`src/rtl/lsu.sv`:
```
// lsu: initiator side of the word-addressed data-memory port.
// Byte/half loads with extension; sub-word stores done as read-modify-write.
module lsu (
   input  logic        i_clk,
   input  logic        i_rst,
   input  logic        i_req_valid,
   output logic        o_req_ready,
   input  logic        i_req_we,
   input  logic [1:0]  i_req_size,
   input  logic        i_req_unsigned,
   input  logic [31:0] i_req_addr,
   input  logic [31:0] i_req_wdata,
   output logic        o_rsp_valid,
   output logic [31:0] o_rsp_rdata,
   output logic        o_rsp_err,
   output logic [31:0] o_mem_addr,
   output logic        o_mem_write,
   output logic [31:0] o_mem_wdata,
   input  logic [31:0] i_mem_rdata
);

   typedef enum logic [2:0] {
      S_IDLE,
      S_RD,
      S_RD_DATA,
      S_WR,
      S_RMW_RD,
      S_RMW_WR,
      S_RESP
   } state_t;

   state_t      r_state;
   logic [1:0]  r_size;
   logic        r_uns;
   logic [1:0]  r_off;
   logic [31:0] r_wdata;
   logic [31:0] r_mem_addr;
   logic        r_mem_write;
   logic        r_rsp_valid;
   logic        r_rsp_err;
   logic [31:0] r_rsp_rdata;

   logic        w_misal;
   logic        w_acc_err;
   logic        w_acc_ld;
   logic        w_acc_wst;
   logic        w_acc_sst;
   logic [7:0]  w_byte;
   logic [15:0] w_half;
   logic [31:0] w_load;
   logic [31:0] w_merge;

   assign w_misal = (i_req_size == 2'b11)
                  | ((i_req_size == 2'b01) & i_req_addr[0])
                  | ((i_req_size == 2'b10) & (i_req_addr[1:0] != 2'b00));

   assign w_acc_err = w_misal;
   assign w_acc_ld  = ~w_misal & ~i_req_we;
   assign w_acc_wst = ~w_misal & i_req_we & (i_req_size == 2'b10);
   assign w_acc_sst = ~w_misal & i_req_we & (i_req_size != 2'b10);

   // Lane select/extension for loads and lane merge for sub-word stores
   always_comb begin
      w_byte  = i_mem_rdata[{r_off, 3'b000} +: 8];
      w_half  = i_mem_rdata[{r_off[1], 4'b0000} +: 16];
      w_load  = i_mem_rdata;
      w_merge = i_mem_rdata;
      case (r_size)
         2'b00:   w_load = {{24{~r_uns & w_byte[7]}}, w_byte};
         2'b01:   w_load = {{16{~r_uns & w_half[15]}}, w_half};
         default: w_load = i_mem_rdata;
      endcase
      if (r_size == 2'b00) begin
         w_merge[{r_off, 3'b000} +: 8] = r_wdata[7:0];
      end else begin
         w_merge[{r_off[1], 4'b0000} +: 16] = r_wdata[15:0];
      end
   end

   // Request sequencing FSM with registered memory and response outputs
   always_ff @(posedge i_clk or posedge i_rst) begin
      if (i_rst) begin
         r_state     <= S_IDLE;
         r_size      <= 2'b00;
         r_uns       <= 1'b0;
         r_off       <= 2'b00;
         r_wdata     <= 32'h0;
         r_mem_addr  <= 32'h0;
         r_mem_write <= 1'b0;
         r_rsp_valid <= 1'b0;
         r_rsp_err   <= 1'b0;
         r_rsp_rdata <= 32'h0;
      end else begin
         r_mem_write <= 1'b0;
         r_rsp_valid <= 1'b0;
         case (r_state)
            S_IDLE: begin
               if (i_req_valid) begin
                  r_size     <= i_req_size;
                  r_uns      <= i_req_unsigned;
                  r_off      <= i_req_addr[1:0];
                  r_wdata    <= i_req_wdata;
                  r_mem_addr <= {2'b00, i_req_addr[31:2]};
                  unique case (1'b1)
                     w_acc_err: begin
                        r_state     <= S_RESP;
                        r_rsp_valid <= 1'b1;
                        r_rsp_err   <= 1'b1;
                     end
                     w_acc_ld: begin
                        r_state <= S_RD;
                     end
                     w_acc_wst: begin
                        r_state     <= S_WR;
                        r_mem_write <= 1'b1;
                     end
                     w_acc_sst: begin
                        r_state <= S_RMW_RD;
                     end
                     default: begin
                        r_state <= S_IDLE;
                     end
                  endcase
               end
            end
            S_RD: begin
               r_state <= S_RD_DATA;
            end
            S_RD_DATA: begin
               r_rsp_rdata <= w_load;
               r_rsp_valid <= 1'b1;
               r_state     <= S_RESP;
            end
            S_WR: begin
               r_rsp_valid <= 1'b1;
               r_state     <= S_RESP;
            end
            S_RMW_RD: begin
               r_mem_write <= 1'b1;
               r_state     <= S_RMW_WR;
            end
            S_RMW_WR: begin
               r_rsp_valid <= 1'b1;
               r_state     <= S_RESP;
            end
            S_RESP: begin
               r_rsp_rdata <= 32'h0;
               r_rsp_err   <= 1'b0;
               r_state     <= S_IDLE;
            end
            default: begin
               r_state <= S_IDLE;
            end
         endcase
      end
   end

   assign o_req_ready = (r_state == S_IDLE);
   assign o_rsp_valid = r_rsp_valid;
   assign o_rsp_rdata = r_rsp_rdata;
   assign o_rsp_err   = r_rsp_err;
   assign o_mem_addr  = r_mem_addr;
   assign o_mem_write = r_mem_write;
   assign o_mem_wdata = (r_state == S_RMW_WR) ? w_merge :
                        (r_state == S_WR)     ? r_wdata : 32'h0;

endmodule

```
`config.mk`:
```
export PLATFORM = asap7
export DESIGN_NAME = lsu
export DESIGN_NICKNAME = d
export VERILOG_FILES = /design/src/rtl/lsu.sv
export SDC_FILE = /design/constraint.sdc
export NUM_CORES = 1
export LEC_CHECK = 0
export ABC_AREA = 1
export BUFFER_PORTS_ARGS = -buffer_cell BUFx2_ASAP7_75t_R
export CAP_MARGIN = 20
export CORE_MARGIN = 1.5
export CORE_UTILIZATION = 60
export CORNER = WC
export CTS_CLUSTER_SIZE = 10
export DETAILED_ROUTE_END_ITERATION = 10
export GPL_TIMING_DRIVEN = 0
export PLACE_DENSITY = 0.95
export SLEW_MARGIN = 25
export SYNTH_ARGS = -nofsm -noshare
export SYNTH_HDL_FRONTEND = slang
export SYNTH_SLANG_ARGS = --single-unit
```
`constraint.sdc`:
```
# times in ps, capacitances in fF
create_clock -name i_clk -period 800 [get_ports i_clk]
set_clock_uncertainty 5 [all_clocks]
set_input_delay 40 -clock i_clk [delete_from_list [all_inputs] [get_ports i_clk]]
set_output_delay 40 -clock i_clk [all_outputs]
set_load 2 [all_outputs]
```
==> results.sh <==
export IMPL_status="finished clean"
export IMPL_grt_first_pass_wirelength_um=5094
export IMPL_min_to="r_state[0]$_DFFE_PP0P_"
export IMPL_hold_path_startpoint="i_req_we"
export IMPL_post_drt_wl_per_cell_um=2.385
export IMPL_power_leakage_uw=1.599
export IMPL_min_path_type="input port to register"
export IMPL_reg2reg_depth=7
export IMPL_cts_tree="done"
export IMPL_switching_share=0.4762
export IMPL_comb_power_share=0.665
export IMPL_clock_fmax_mhz=1582
export IMPL_cp_max_fo=10
export IMPL_power_density_nw_per_um2=6456
export IMPL_yosys_top_cells_area="DFFASRHQNx1 36%, NOR2x1 9.4%, AO21x1 6.7%, OAI21x1 6.3%, AO21x2 5.6%"
export IMPL_fin_crit_sh=0.7899
export IMPL_numCtsBuffers=9
export IMPL_diodes=0
export IMPL_track_usage=0.1514
export IMPL_layout_commonest_cell="BUFx2"
export IMPL_num_io_pins=203
export IMPL_area_delta_synth_final_pct=34.39
export IMPL_die_w_um=16.49
export IMPL_worstPathArrival_ps=587
export IMPL_end_kind="primary output"
export IMPL_clock_latency_ps=105
export IMPL_synth_top_area_share=0.3645
export IMPL_ys_seq_area_frac=0.3645
export IMPL_viasPerCell=7.132
export IMPL_ant_nets=0
export IMPL_drcViolationCount=0
export IMPL_clkPwrFrac=0.074
export IMPL_htreeDepth=3
export IMPL_async_flop_share=1.000
export IMPL_die_height_um=16.49
export IMPL_row_count=49
export IMPL_yosysTopAreaCell="DFFASRHQNx1"
export IMPL_synth_top_flop_cell="DFFASRHQNx1"
export IMPL_path_class="register to primary output"
export IMPL_nNetsFinal=1445
export IMPL_ys_ff_latch=105
export IMPL_switching_power_uw=451.1
export IMPL_vias=10310
export IMPL_grt_pass1_vias=9544
export IMPL_r2r_end="o_rsp_rdata[17]$_DFFE_PP0P_"
export IMPL_drive_gt1_frac=0.4232
export IMPL_clk_pin_slew_ps=54
export IMPL_final_util=0.8250
export IMPL_port_buffers=200
export IMPL_tightest_slew_ps=129.5
export IMPL_rsz0062_at_grt="no"
export IMPL_slew_headroom=0.5953
export IMPL_cts_num_sinks=105
export IMPL_setup_violations=0
export IMPL_cts_buffer_depth=2
export IMPL_yosys_warnings=1
export IMPL_drv_max_cap_violation_count=0
export IMPL_worstHoldPathCells=4
export IMPL_gp_congestion=0.6322
export IMPL_mappedNetlistArea_um2=109.2
export IMPL_grt_max_degree=32
export IMPL_startpoint_type="register"
export IMPL_r2r_start="r_state[1]$_DFFE_PP0P_"
export IMPL_drt_iter0_drc=237
export IMPL_clock_root_buffer="BUFx4"
export IMPL_place_hpwl_um=2375
export IMPL_synth_area_per_cell_um2=0.1276
export IMPL_core_area_um2=177.9
export IMPL_grt_ovfl_total=0
export IMPL_slew_violations=0
export IMPL_die_area_um2=271.9
export IMPL_layout_common_cells="397 x BUFx2, 127 x INVx1, 117 x NOR2x1, 105 x DFFASRHQNx1, 105 x TIEHIx1"
export IMPL_cts_resized=0
export IMPL_hold_violations=0
export IMPL_synth_cell_type_count=34
export IMPL_wirelength_um=3446
export IMPL_tns_ps=0
export IMPL_p_seq_frac=0.261
export IMPL_worstPathRequired_ps=755
export IMPL_power_internal_uw=494.7
export IMPL_ir_drop_mv=2.257
export IMPL_dr_pass1_iters=4
export IMPL_start_util=0.6139
export IMPL_r2r_slack_ps=341
export IMPL_period_needed_ps=631.9
export IMPL_synth_cells=856
## worst max-delay path by stage
| stage | from | endpoint | slack, ps |
|---|---|---|---|
| floorplan | i_rst | o_mem_addr[0]$_DFFE_PP0P_ | 261 |
| global placement | i_rst | o_rsp_rdata[24]$_DFFE_PP0P_ | 114 |
| detailed placement | r_size[0]$_DFFE_PP0P_ | o_mem_wdata[24] | 308 |
| CTS | r_size[0]$_DFFE_PP0P_ | o_mem_wdata[24] | 187 |
| global route | r_size[0]$_DFFE_PP0P_ | o_mem_wdata[24] | 159 |
| finish | r_size[0]$_DFFE_PP0P_ | o_mem_wdata[24] | 168 |
## cell families (layout without fill, tap and decap cells)
kind of cell | count (synthesis) | count (layout) | share of synthesized area
compound gates | 330 | 330 | 0.3322
buf+inv | 196 | 582 | 0.1170
flops | 105 | 105 | 0.3645
other cells | 2 | 107 | 0.0008011
simple gates | 222 | 222 | 0.1841
xor+xnor | 1 | 1 | 0.001469
## registers in the layout, summed over array words and instances (netlist names)
name         count
o_mem_addr      30
o_rsp_rdata     32
r_state          3
o_mem_write      1
r_uns            1
o_rsp_valid      1
r_wdata         32
o_rsp_err        1
r_off            2
r_size           2
## metrics by stage
| step | cell area (um^2) | instances | total power (uW) | hold slack (ps) | setup slack (ps) |
|---|---|---|---|---|---|
| after floorplan | 113.8 | 961 | 725.0 | 45.59 | 261.4 |
| after CTS | 146.6 | 1443 | 924.4 | 0.05095 | 186.9 |
| final | 146.8 | 1445 | 947.4 | 2.567 | 168.1 |
| after global placement | 131.2 | 1259 | 836.3 | 71.14 | 113.5 |
| after global routing | 146.8 | 1445 | 972.3 | 1.842 | 159.2 |
| after detailed placement | 132.4 | 1263 | 846.3 | 56.10 | 308.2 |
## routing by layer
layer / up-vias / routed length (um) / global-route usage / share of wire
M7: - / 0 / 0 / 0
M6: 0 / 0 / 0 / 0
M5: 0 / 225 / 0.05392 / 0.065
M4: 202 / 565 / 0.04758 / 0.16
M3: 1117 / 1755 / 0.3337 / 0.51
M2: 5327 / 899 / 0.2995 / 0.26
M1: 3660 / - / - / -
## cell usage after synthesis, types with 2 or more instances
| library cell | number |
|---|---|
| AND2x2 | 12 |
| AND3x1 | 10 |
| AO21x1 | 84 |
| AO21x2 | 60 |
| AO22x1 | 8 |
| AO32x1 | 7 |
| AOI211x1 | 9 |
| AOI21x1 | 40 |
| BUFx12f | 6 |
| BUFx2 | 30 |
| BUFx3 | 11 |
| BUFx4f | 2 |
| BUFx6f | 12 |
| DFFASRHQNx1 | 105 |
| INVx1 | 128 |
| INVx2 | 6 |
| NAND2x1 | 64 |
| NAND2x2 | 2 |
| NOR2x1 | 117 |
| NOR2x2 | 3 |
| OA211x2 | 2 |
| OA21x2 | 30 |
| OAI21x1 | 59 |
| OAI22x1 | 31 |
| OR3x1 | 2 |
| OR3x2 | 2 |
| OR4x1 | 7 |
## cell type report
class | count | area, um^2
Timing Repair Buffer | 370 | 27.76
Buffer | 61 | 6.707
Multi-Input combinational cell | 553 | 56.54
Sequential cell | 105 | 39.80
Inverter | 135 | 6.109
Clock inverter | 6 | 1.312
Fill cell | 694 | 31.13
Clock buffer | 10 | 0.9914
Tap cell | 98 | 2.858
Tie cell | 107 | 4.680
## critical path: stages (launching register included)
cell and delay [ps]:
DFFASRHQNx1 139, NAND2x2 46, BUFx3 53, BUFx3 51, BUFx3 58, AOI211x1 56, OAI22x1 32, BUFx2 42
## timing repair
item / 4_1_cts / 5_1_grt
hold buffers: 164 / 2
setup buffers: 0 / 0
endpoints found under the hold margin: 168 / 2
## power groups by stage
stage	clock network [uW]	registers [uW]	logic, uW
6_report	69.7	248	630
5_1_grt	72.2	250	650
4_1_cts	67.3	244	614
3_5_place_dp	0	247	600
3_3_place_gp	0	246	590
2_1_floorplan	0	240	485
Power figures use the tool's default switching activity.
